[src/rtl/fwnoc_router_ingress_xy.sv]
// fwnoc router ingress manager: input FIFO, header decode,
// XY/YX dimension-order routing and packet forwarding to five egress ports.
module fwnoc_router_ingress_xy #(
    parameter int DAT_WIDTH   = 32,
    parameter int COORD_W     = 2,
    parameter int X_ID        = 0,
    parameter int Y_ID        = 0,
    parameter int FIFO_DEPTH  = 4,
    parameter int ROUTE_YX    = 0,
    parameter int MAX_SZ_CODE = 5
) (
    input  logic                 clock,
    input  logic                 reset,
    input  logic                 i_valid,
    output logic                 i_ready,
    input  logic [DAT_WIDTH-1:0] i_dat,
    output logic [4:0]           e_valid,
    input  logic [4:0]           e_ready,
    output logic [DAT_WIDTH-1:0] e_dat,
    output logic                 busy,
    output logic                 pkt_done,
    output logic                 drop_err
);

    localparam int CW = MAX_SZ_CODE;
    localparam logic [COORD_W-1:0] XC = COORD_W'(X_ID);
    localparam logic [COORD_W-1:0] YC = COORD_W'(Y_ID);
    localparam logic [3:0] MAXC = 4'(MAX_SZ_CODE);

    localparam logic [4:0] P_HOST = 5'b00001;
    localparam logic [4:0] P_N    = 5'b00010;
    localparam logic [4:0] P_S    = 5'b00100;
    localparam logic [4:0] P_E    = 5'b01000;
    localparam logic [4:0] P_W    = 5'b10000;

    typedef enum logic {
        IDLE,
        FWD
    } state_t;

    logic                 h_valid;
    logic [DAT_WIDTH-1:0] h_dat;
    logic                 pop;

    generate
        if (FIFO_DEPTH == 0) begin : g_pass
            // No buffering: the ingress word is the head word and is
            // accepted exactly when the forwarding logic consumes it.
            assign h_valid = i_valid & reset;
            assign h_dat   = i_dat;
            assign i_ready = pop;
        end else begin : g_fifo
            localparam int AW = $clog2(FIFO_DEPTH);

            logic [DAT_WIDTH-1:0] mem [FIFO_DEPTH];
            logic [AW-1:0]        wptr;
            logic [AW-1:0]        rptr;
            logic [AW:0]          count;
            logic                 full;
            logic                 push;

            // A full FIFO refuses pushes even if the head pops this cycle,
            // which keeps i_ready independent of egress readiness.
            assign full    = (count == (AW+1)'(FIFO_DEPTH));
            assign i_ready = ~full & reset;
            assign push    = i_valid & i_ready;
            assign h_valid = (count != '0) & reset;
            assign h_dat   = mem[rptr];

            // Storage array, written on accepted ingress words.
            always_ff @(posedge clock) begin
                if (push) begin
                    mem[wptr] <= i_dat;
                end
            end

            // Pointer and occupancy bookkeeping.
            always_ff @(posedge clock or negedge reset) begin
                if (!reset) begin
                    wptr  <= '0;
                    rptr  <= '0;
                    count <= '0;
                end else begin
                    if (push) begin
                        wptr <= wptr + AW'(1);
                    end
                    if (pop) begin
                        rptr <= rptr + AW'(1);
                    end
                    count <= count + {AW'(0), push} - {AW'(0), pop};
                end
            end
        end
    endgenerate

    logic [COORD_W-1:0] dst_x;
    logic [COORD_W-1:0] dst_y;
    logic [3:0]         code;
    logic               legal;
    logic [CW-1:0]      cnt_load;
    logic [4:0]         route;

    assign dst_x = h_dat[DAT_WIDTH-1 -: COORD_W];
    assign dst_y = h_dat[DAT_WIDTH-1-COORD_W -: COORD_W];
    assign code  = h_dat[3:0];
    assign legal = (code <= MAXC);

    // Payload length: code c selects 2^(c-1) words, code 0 none.
    always_comb begin
        cnt_load = '0;
        if (legal && code != 4'd0) begin
            cnt_load = CW'(1) << (code - 4'd1);
        end
    end

    // Dimension-order route decode of the head word.
    always_comb begin
        route = P_HOST;
        if (ROUTE_YX == 0) begin
            if (dst_x > XC) begin
                route = P_E;
            end else if (dst_x < XC) begin
                route = P_W;
            end else if (dst_y > YC) begin
                route = P_S;
            end else if (dst_y < YC) begin
                route = P_N;
            end
        end else begin
            if (dst_y > YC) begin
                route = P_S;
            end else if (dst_y < YC) begin
                route = P_N;
            end else if (dst_x > XC) begin
                route = P_E;
            end else if (dst_x < XC) begin
                route = P_W;
            end
        end
    end

    state_t        state;
    state_t        state_nxt;
    logic [CW-1:0] cnt;
    logic [CW-1:0] cnt_nxt;
    logic [4:0]    sel;
    logic [4:0]    sel_nxt;
    logic          done_nxt;
    logic          drop_nxt;

    // Packet state, remaining payload count, latched port and pulses.
    always_ff @(posedge clock or negedge reset) begin
        if (!reset) begin
            state    <= IDLE;
            cnt      <= '0;
            sel      <= '0;
            pkt_done <= 1'b0;
            drop_err <= 1'b0;
        end else begin
            state    <= state_nxt;
            cnt      <= cnt_nxt;
            sel      <= sel_nxt;
            pkt_done <= done_nxt;
            drop_err <= drop_nxt;
        end
    end

    // Next-state, egress valid and head pop decisions.
    always_comb begin
        state_nxt = state;
        cnt_nxt   = cnt;
        sel_nxt   = sel;
        done_nxt  = 1'b0;
        drop_nxt  = 1'b0;
        pop       = 1'b0;
        e_valid   = '0;
        case (state)
            IDLE: begin
                if (h_valid) begin
                    if (legal) begin
                        e_valid = route;
                        if (|(e_ready & route)) begin
                            pop = 1'b1;
                            if (code == 4'd0) begin
                                done_nxt = 1'b1;
                            end else begin
                                cnt_nxt   = cnt_load;
                                sel_nxt   = route;
                                state_nxt = FWD;
                            end
                        end
                    end else begin
                        pop      = 1'b1;
                        drop_nxt = 1'b1;
                    end
                end
            end
            FWD: begin
                e_valid = sel & {5{h_valid}};
                if (h_valid && |(e_ready & sel)) begin
                    pop     = 1'b1;
                    cnt_nxt = cnt - CW'(1);
                    if (cnt == CW'(1)) begin
                        state_nxt = IDLE;
                        done_nxt  = 1'b1;
                    end
                end
            end
            default: begin
                state_nxt = IDLE;
            end
        endcase
    end

    assign e_dat = h_dat;
    assign busy  = (state == FWD);

endmodule

[config.mk]
export PLATFORM = ihp-sg13g2
export DESIGN_NAME = fwnoc_router_ingress_xy
export DESIGN_NICKNAME = d
export VERILOG_FILES = /design/src/rtl/fwnoc_router_ingress_xy.sv
export SDC_FILE = /design/constraint.sdc
export NUM_CORES = 1
export LEC_CHECK = 0
export BUFFER_PORTS_ARGS = -buffer_cell sg13g2_buf_2
export CAP_MARGIN = 15
export CORE_MARGIN = 25
export CORE_UTILIZATION = 58
export DETAILED_ROUTE_END_ITERATION = 6
export PLACE_DENSITY_LB_ADDON = 0.25
export SYNTH_ARGS = -nofsm -noshare
export SYNTH_HDL_FRONTEND = slang
export SYNTH_SLANG_ARGS = --single-unit
[constraint.sdc]
create_clock -name clock -period 1.8 [get_ports clock]
set_input_delay 0.36 -clock clock [delete_from_list [all_inputs] [get_ports clock]]
set_output_delay 0.36 -clock clock [all_outputs]
set_load 0.005 [all_outputs]
Yosys cells after proc, flatten, opt, wreduce, memory -nomap -nowiden. Memories as Yosys holds them, arrays and structs flattened. Index checks and enable logic that the tools add are counted.

Memory bits (writable): 128. Output and inout port bits: 41. Bits of input ports: 40. Register bits: 20. Memories: 1. Logic and storage cells: 80.

Reductions and logical operators: 9. Eq/ne operators: 7. Shifts and indexed selects: 1. Bitwise gates (word level): 9. Add/subtract/negate cells: 6. Multiplexer cells: 36. Magnitude comparators: 3.

Memories: g_fifo.mem (words 4, width 32, read ports 1, clocked after Yosys merged registers in 0, write ports 1, line 55) `logic [DAT_WIDTH-1:0] mem [FIFO_DEPTH];`.

Operator list (number): 5-bit 2-to-1 mux (8); 1-bit 2-to-1 mux (21); 5-bit one-hot mux with 2 select lines (2); 5-bit bitwise AND (3); 5-bit AND reduction (2); 5-bit OR reduction (2); 2-bit inequality test, second input constant (4); 1-bit one-hot mux with 2 select lines (3); 5-bit by 1-bit equality test with 1-bit output, second input constant (1); 1-bit by 4-bit left shift with 5-bit output, first input constant (1); 5-bit by 1-bit subtractor with 5-bit output, second input constant (1); 2-bit by 1-bit adder with 2-bit output, second input constant (2); 2-bit by 1-bit > comparator with 1-bit output, second input constant (2); 4-bit by 3-bit <= comparator with 1-bit output, second input constant (1); 4-bit zero test (1); 4-bit 2-to-1 mux (1); 4-bit nonzero test (1); 4-bit by 1-bit subtractor with 4-bit output, second input constant (1); 3-bit by 1-bit adder with 3-bit output (1); 1-bit bitwise AND (3); 3-bit equality test, second input constant (1); 3-bit 2-to-1 mux (1); 1-bit NOT (3); 3-bit nonzero test (1); 3 further kinds (4).

Logic depth before layout (Yosys ltp). Gate-level depths: netlist of run 1. An unclocked memory read counts as a cell.

Word-level depth: 11. Gate-level depth with buffers: 10. Mapped depth without buffers: 6.

Worst setup path after synthesis of run 1. Ideal clock, no wire load.

Path kind: register to output. From: register g_fifo.rptr[0]. To: output port e_dat[10]. Path buffers: 3. Slack: 0.280 ns. Required time: 1.440 ns. Arrival: 1.160 ns. Cell stages (with the launch flop): 5. Cell sequence: dfrbpq_1 > buf_16 > buf_2 > buf_1 > mux4_1.

Cells in the longest elaborated chain, start to end: 1.

Ends and longest elaborated chain: start, declared (line 57) `logic [AW-1:0] rptr;`; start signal, assigned (line 88) `rptr <= rptr + AW'(1);`; memory 4 x 32 bit; end, declared (line 19) `output logic [DAT_WIDTH-1:0] e_dat,`.

Every way passes these cells.

Worst setup path in the final report of run 1.
From: register g_fifo.rptr[0]. To: output port e_valid[2].

Cells in the longest elaborated chain, start to end: 7. Elaborated cells between the ends (all ways): 9. Those cells by class: order compare: 3; mux: 5; memory: 1.

Ends and longest elaborated chain: memory 4 x 32 bit *; 2-bit by 1-bit > comparator with 1-bit output (line 124) `end else if (dst_y > YC) begin`; 3-bit 2-to-1 mux (line 124); 4-bit 2-to-1 mux (line 120) `if (dst_x > XC) begin`; 5-bit 2-to-1 mux * (line 180) `if (legal) begin`; 5-bit 2-to-1 mux * (line 179) `if (h_valid) begin`; 5-bit one-hot mux with 2 select lines * (line 177) `case (state)`; end, declared (line 17) `output logic [4:0] e_valid,`.

Mark *: on every way between the ends. The rest lies on a longest branch, timed or not.

==> impl_metrics.env, run 1 <==
export IMPL_cts_hold_buffers_added=0
export IMPL_grt_overflow_total=0
export IMPL_critical_path_cell_chain="buf_8 > mux4_1 > nor2_2 > and2_1 > nand3_1 > a21oi_1 > buf_2"
export IMPL_setup_viol_count_final=0
export IMPL_synth_avg_cell_area_um2=26.8
export IMPL_initial_core_util_pct=59.2
export IMPL_floorplan_core_area_mm2=0.0209
export IMPL_nWellTaps=0
export IMPL_synth_cell_type_count=37
export IMPL_critical_path_required_ns=1.44
export IMPL_reg2reg_depth=9
export IMPL_routed_wirelength_um=21400
export IMPL_crit_path_start_kind="register"
export IMPL_critical_path_endpoint_type="output pin"
export IMPL_wl_per_cell_um=28.2
export IMPL_io_pins=81
export IMPL_drv_fanout=1
export IMPL_status="finished with violations"
export IMPL_maxSlewHeadroom_pct=88.9
export IMPL_synthSimpleGateAreaFrac_pct=5.77
export IMPL_combinational_family_with_the_most_area_after_synthesis="multiplexers"
export IMPL_cts_tree="built"
export IMPL_maximum_count_of_clock_buffers_along_a_single_path=3
export IMPL_critPathBufInv=2
export IMPL_metal4_wirelength_um=431
export IMPL_swShare_pct=18.9
export IMPL_synth_xor_area_share_pct=0.940
export IMPL_fin_ws_ns=0.0167
export IMPL_dr_wl_metal3_um=9080
export IMPL_crit_slowest_cell="sg13g2_mux4_1"
export IMPL_reg2reg_slack_ns=0.13
export IMPL_place_congestion=0.519
export IMPL_layout_worst_path_cycle_share_pct=99.1
export IMPL_synthesized_area_fraction_occupied_by_ao_oa_aoi_and_oai_cells_pct=1.72
export IMPL_max_cap_violations=0
export IMPL_synthesis_instances=461
export IMPL_tritoncts_num_buffers=49
export IMPL_mostFrequentLayoutCells="sg13g2_dfrbpq_1, sg13g2_mux2_1, sg13g2_tiehi"
export IMPL_rows=38
export IMPL_synth_area_mux_share_pct=30.0
export IMPL_max_freq_mhz=561
export IMPL_port_buffers=76
export IMPL_placedCellCount=683
export IMPL_drt_first_iter_violations=256
export IMPL_via_count=4322
export IMPL_globalRouteTotalUtil_pct=7.68
export IMPL_power_sequential_fraction_pct=53.2
export IMPL_cts_num_sinks=146
export IMPL_floorplan_die_height_um=196
export IMPL_finalMaxSlewViolations=0
export IMPL_clk_insertion_delay_late_ns=0.37
export IMPL_synth_yosys_warnings=1
export IMPL_layout_drive_gt1_share_pct=20.6
export IMPL_place_worst_setup_slack_ns=0.108
export IMPL_cell_at_the_root_of_the_clock_tree="sg13g2_buf_8"
export IMPL_post_route_drc_count=0
export IMPL_layout_commonest_cell="sg13g2_dfrbpq_1"
export IMPL_tightest_slew_ns=0.279
export IMPL_post_dp_hpwl_um=15700
export IMPL_path_depth=7
export IMPL_p_leak_nw=455
export IMPL_crit_path_max_fanout=5
export IMPL_grt_max_degree=17
export IMPL_critPathMaxStageDelay_ns=0.29
export IMPL_grt_pass1_vias=4864
export IMPL_floorplan_die_area_mm2=0.0384
export IMPL_synthesized_flop_and_latch_total=146
export IMPL_final_core_utilization_pct=75.5
export IMPL_grt_antenna_before_repair=0
export IMPL_design_power_total_mw=13.0
export IMPL_htreeDepth=5
export IMPL_post_layout_net_count=787
export IMPL_die_width_um=196
export IMPL_path_class="reg -> out"
export IMPL_hold_path_class="in -> reg"
export IMPL_synth_seq_area_share_pct=57.9
export IMPL_wl_metal2_um=11900
export IMPL_hold_path_cell_count=2
export IMPL_share_clk_of_total_power_pct=29.2
export IMPL_syn_cell_area_mm2=0.0124
export IMPL_syn_to_final_growth_pct=27.6
export IMPL_drtPass1Iterations=4
export IMPL_cellPowerDensity_mw_per_mm2=827
export IMPL_grt_pass1_wl_um=33900
export IMPL_clk_transition_reported_paths_ns=0.03
export IMPL_route_detailed_vias_per_inst=5.69
export IMPL_post_dp_cell_area_mm2=0.0140
export IMPL_cellInternalPower_mw=10.6
export IMPL_rsz0062_at_grt="true"
export IMPL_vdd_ir_drop_max_mv=33.2
export IMPL_final_hold_viol_count=0
export IMPL_holdWs_ns=0.206
export IMPL_antennaDiodeCount=0
export IMPL_pwr_share_comb_pct=17.6
export IMPL_power_switching_mw=2.47
export IMPL_failed_checks="fanout limit"
export IMPL_finClkSkew_ns=0.00658
export IMPL_critPathArrivalTime_ns=1.42
export IMPL_fin_crit_ns=1.78
export IMPL_setup_tns_final_ns=0
export IMPL_stdcell_count=759
export IMPL_finalInstanceArea_mm2=0.0158
export IMPL_path_delay_family="simple AND/OR/NAND/NOR gates"
export IMPL_remaining_antenna_violation_count=0
[state kept, by name, indices dropped and copies added (netlist names)]
name          cells
busy              1
cnt               5
drop_err          1
g_fifo.count      3
g_fifo.mem      128
g_fifo.rptr       2
g_fifo.wptr       2
pkt_done          1
sel               3
[logic make-up (layout without fill, tap and decap cells)]
family / after synthesis / in the layout
xor+xnor: 8 / 8
mux: 169 / 169
other cells: 2 / 130
buf+inv: 41 / 211
flops: 146 / 146
simple gates: 75 / 75
compound gates: 20 / 20
[synth_stat cells]
cell             instances  share of area [%]
sg13g2_and3_1            2               0.21
sg13g2_nor2_2            2               0.18
sg13g2_mux4_1           32                9.9
sg13g2_nor3_2            1               0.13
sg13g2_buf_4             6               0.70
sg13g2_or2_1             4               0.29
sg13g2_dfrbpq_1        146                 58
sg13g2_nor4_1            4               0.35
sg13g2_nor2b_1           3               0.22
sg13g2_nand4_1           3               0.26
sg13g2_nor4_2            1               0.18
sg13g2_a21oi_2           2               0.23
sg13g2_tielo             1              0.059
sg13g2_a21o_1            1               0.10
sg13g2_nor2_1            8               0.47
sg13g2_buf_2            14                1.0
sg13g2_nand2_1          13               0.76
sg13g2_a221oi_1          2               0.23
sg13g2_buf_1            12               0.70
sg13g2_nand2b_1          4               0.29
sg13g2_xor2_1            1               0.12
sg13g2_nand3b_1          3               0.31
sg13g2_a22oi_1           3               0.26
sg13g2_buf_16            1               0.37
sg13g2_nor2b_2           1               0.10
sg13g2_o21ai_1           8               0.59
sg13g2_nand3_1          10               0.73
sg13g2_buf_8             3               0.57
sg13g2_mux2_1          137                 20
sg13g2_inv_1             5               0.22
sg13g2_or4_1             1               0.12
sg13g2_a21oi_1           4               0.29
sg13g2_xnor2_1           7               0.82
sg13g2_and2_1            7               0.51
sg13g2_or3_1             2               0.21
sg13g2_nor3_1            6               0.44
sg13g2_tiehi             1              0.059
[layer usage]
| layer | vias up | global-route usage (%) | share of wire, % |
|---|---|---|---|
| Metal1 | 2297 | - | - |
| Metal2 | 1952 | 19.7 | 56 |
| Metal3 | 73 | 11.8 | 42 |
| Metal4 | 0 | 0 | 2.0 |
| Metal5 | - | 0 | 0 |
[timing repair]
item	CTS	global route
endpoints found under the setup margin	19	19
pin swaps	4	2
gates resized for setup	10	3
setup buffers	12	2
[path summary, 6_finish.rpt]
| check | startpoint | to |
|---|---|---|
| worst max-delay path | g_fifo.rptr[0] | e_valid[2] |
| worst min-delay path | i_dat[30] | g_fifo.mem[3][30] |
| worst max register to register | g_fifo.rptr[0] | g_fifo.rptr[1] |
| worst min register to register | sel[3] | sel[3] |
| max in group asynchronous | reset | g_fifo.rptr[1] |
| min in group asynchronous | reset | pkt_done |
[final cells by class]
cell class              instances  area, um2
inverters                       5       27.2
fillers                       798       5120
repair buffers                143       1310
multi-input cells             272       4760
clock inverters                14       76.2
clock buffers                  49       1500
tie cells                     130        943
flip-flops and latches        146       7150
[power groups by stage]
stage | clock, mW | sequential (mW) | combinational (mW)
2_1_floorplan | 0 | 6.77 | 1.66
3_3_place_gp | 0 | 6.91 | 2.19
3_5_place_dp | 0 | 6.99 | 2.24
4_1_cts | 3.84 | 6.96 | 2.33
5_1_grt | 4.01 | 7.07 | 2.51
6_report | 3.80 | 6.94 | 2.29
[worst register-to-register path, delay by kind of cell (launching register included)]
family,cells,stage delay [ns]
xor gates and xnor gates,1,0.10
DFF,1,0.21
muxes,1,0.29
AOI/OAI and AO/OA,1,0.26
and+or+nand+nor,3,0.34
buffers and inverters,3,0.34
Power figures use the tool's default switching activity.
==> run 2, diff against run 1 <==
Clock period 1.8 ns to 1.96 ns, I/O delays scaled along.
==> impl_metrics.env, run 2 (synthesis gave the netlist of run 1 again) <==
export IMPL_status="finished with violations"
export IMPL_failed_checks="fanout limit"
export IMPL_worst_hold_startpoint="i_dat[13]"
export IMPL_timing_rr_end="cnt[2]"
export IMPL_clk_insertion_delay_late_ns=0.37
export IMPL_route_detailed_vias_per_inst=5.93
export IMPL_cellPowerDensity_mw_per_mm2=765
export IMPL_io_pins=81
export IMPL_finClkSkew_ns=0.00932
export IMPL_setup_viol_count_final=0
export IMPL_reg_largest_list="g_fifo.mem (128), cnt (5)"
export IMPL_syn_to_final_growth_pct=26.5
export IMPL_hold_path_cell_count=2
export IMPL_grt_pass1_vias=4805
export IMPL_final_core_utilization_pct=74.8
export IMPL_dr_wl_metal3_um=9100
export IMPL_layout_drive_gt1_share_pct=20.4
export IMPL_critPathArrivalTime_ns=1.49
export IMPL_crit_path_start_kind="register"
export IMPL_die_width_um=196
export IMPL_post_dp_hpwl_um=15800
export IMPL_via_count=4425
export IMPL_reg2reg_slack_ns=0.14
export IMPL_metal4_wirelength_um=710
export IMPL_regToRegStartpoint="g_fifo.rptr[0]"
export IMPL_htreeDepth=5
export IMPL_layout_worst_path_cycle_share_pct=95.8
export IMPL_maximum_count_of_clock_buffers_along_a_single_path=3
export IMPL_final_hold_viol_count=0
export IMPL_tritoncts_num_buffers=49
export IMPL_grt_antenna_before_repair=0
export IMPL_setup_tns_final_ns=0
export IMPL_tightest_slew_ns=0.434
export IMPL_wl_per_cell_um=28.9
export IMPL_cts_num_sinks=146
export IMPL_mostFrequentLayoutCells="sg13g2_dfrbpq_1, sg13g2_mux2_1, sg13g2_tiehi"
export IMPL_critical_path_endpoint_type="output pin"
export IMPL_crit_path_max_fanout=7
export IMPL_globalRouteTotalUtil_pct=7.68
export IMPL_fin_crit_ns=1.88
export IMPL_floorplan_die_area_mm2=0.0384
export IMPL_largest_register="g_fifo.mem"
export IMPL_port_buffers=76
export IMPL_critical_path_required_ns=1.57
export IMPL_holdWs_ns=0.241
export IMPL_min_delay_worst_endpoint="g_fifo.mem[2][13]"
export IMPL_p_leak_nw=458
export IMPL_clk_transition_reported_paths_ns=0.03
export IMPL_startpoint="g_fifo.rptr[0]"
export IMPL_cts_tree="built"
export IMPL_drt_first_iter_violations=238
export IMPL_rows=38
export IMPL_maxSlewHeadroom_pct=82.7
export IMPL_max_freq_mhz=533
export IMPL_rsz0062_at_grt="true"
export IMPL_antennaDiodeCount=0
export IMPL_drv_fanout=1
export IMPL_vdd_ir_drop_max_mv=13.1
export IMPL_placedCellCount=673
export IMPL_initial_core_util_pct=59.2
export IMPL_grt_overflow_total=0
export IMPL_cell_at_the_root_of_the_clock_tree="sg13g2_buf_8"
export IMPL_finalMaxSlewViolations=0
export IMPL_floorplan_die_height_um=196
export IMPL_path_class="reg -> out"
export IMPL_floorplan_core_area_mm2=0.0209
export IMPL_routed_wirelength_um=21600
export IMPL_post_route_drc_count=0
export IMPL_remaining_antenna_violation_count=0
export IMPL_wl_metal2_um=11800
export IMPL_stdcell_count=746
export IMPL_post_layout_net_count=774
export IMPL_drtPass1Iterations=4
export IMPL_nWellTaps=0
export IMPL_place_congestion=0.518
export IMPL_max_cap_violations=0
export IMPL_hold_path_class="in -> reg"
export IMPL_reg2reg_depth=9
export IMPL_grt_max_degree=17
export IMPL_layout_commonest_cell="sg13g2_dfrbpq_1"
export IMPL_largest_register_ff_count=128
export IMPL_grt_pass1_wl_um=33900
==> run 2: changes by cell type in the layout (fill, tap and decap cells not counted) <==
| cell | before | now |
|---|---|---|
| sg13g2_dfrbpq_2 | 1 | 2 |
| sg13g2_buf_1 | 46 | 37 |
| sg13g2_dfrbpq_1 | 145 | 144 |
| sg13g2_buf_2 | 86 | 88 |
| sg13g2_a21oi_1 | 3 | 4 |
| sg13g2_buf_4 | 7 | 1 |
| sg13g2_a21oi_2 | 3 | 2 |
==> run 2: critical path, stage by stage (launching register included) <==
cell             delay [ns]
sg13g2_dfrbpq_2        0.21
sg13g2_buf_8           0.10
sg13g2_mux4_1          0.30
sg13g2_buf_2           0.11
sg13g2_nor3_2          0.11
sg13g2_nand3_1         0.10
sg13g2_a21oi_1         0.09
sg13g2_buf_2           0.10
==> run 2: how the worst max path moves through the flow <==
stage | end | slack [ns]
3_5_place_dp | g_fifo.count[1] | 0.09
2_1_floorplan | e_dat[10] | 0.41
4_1_cts | e_valid[2] | 0.02
5_1_grt | e_valid[0] | -0.03
3_3_place_gp | g_fifo.count[1] | 0.16
6_report | e_valid[0] | 0.08
==> run 2: power by group <==
part | internal, mW | switching (mW)
sequential | 5.89 | 0.490
clock | 2.44 | 1.05
combinational | 1.35 | 0.747
==> run 2: per-stage QoR <==
stage / area [um2] / total power, mW / setup slack (ns)
floorplan: 13300 / 7.74 / 0.408
global placement: 13900 / 8.33 / 0.163
detailed placement: 13900 / 8.46 / 0.0891
CTS: 15600 / 12.0 / 0.0216
global route: 15600 / 12.5 / -0.0315
finish: 15600 / 12.0 / 0.0827
==> run 2: what timing repair did <==
action	CTS	global route
hold buffers	0	0
setup buffers	4	6
endpoints found under the setup margin	19	9
gates resized for setup	7	4
pin swaps	0	4
==> run 2: per-layer routing <==
layer | vias to the layer above | GRT usage (%) | share of wire [%]
Metal4 | 2 | 0.0457 | 3.3
Metal3 | 111 | 11.7 | 42
Metal5 | - | 0 | 0.028
Metal2 | 2038 | 19.8 | 55
Metal1 | 2274 | - | -
==> run 2: final cells by class <==
class / count / area [um2]
Clock buffer: 49 / 1500
Clock inverter: 14 / 76.2
Fill cell: 824 / 5250
Inverter: 5 / 27.2
Multi-Input combinational cell: 272 / 4750
Sequential cell: 146 / 7160
Tie cell: 130 / 943
Timing Repair Buffer: 130 / 1180
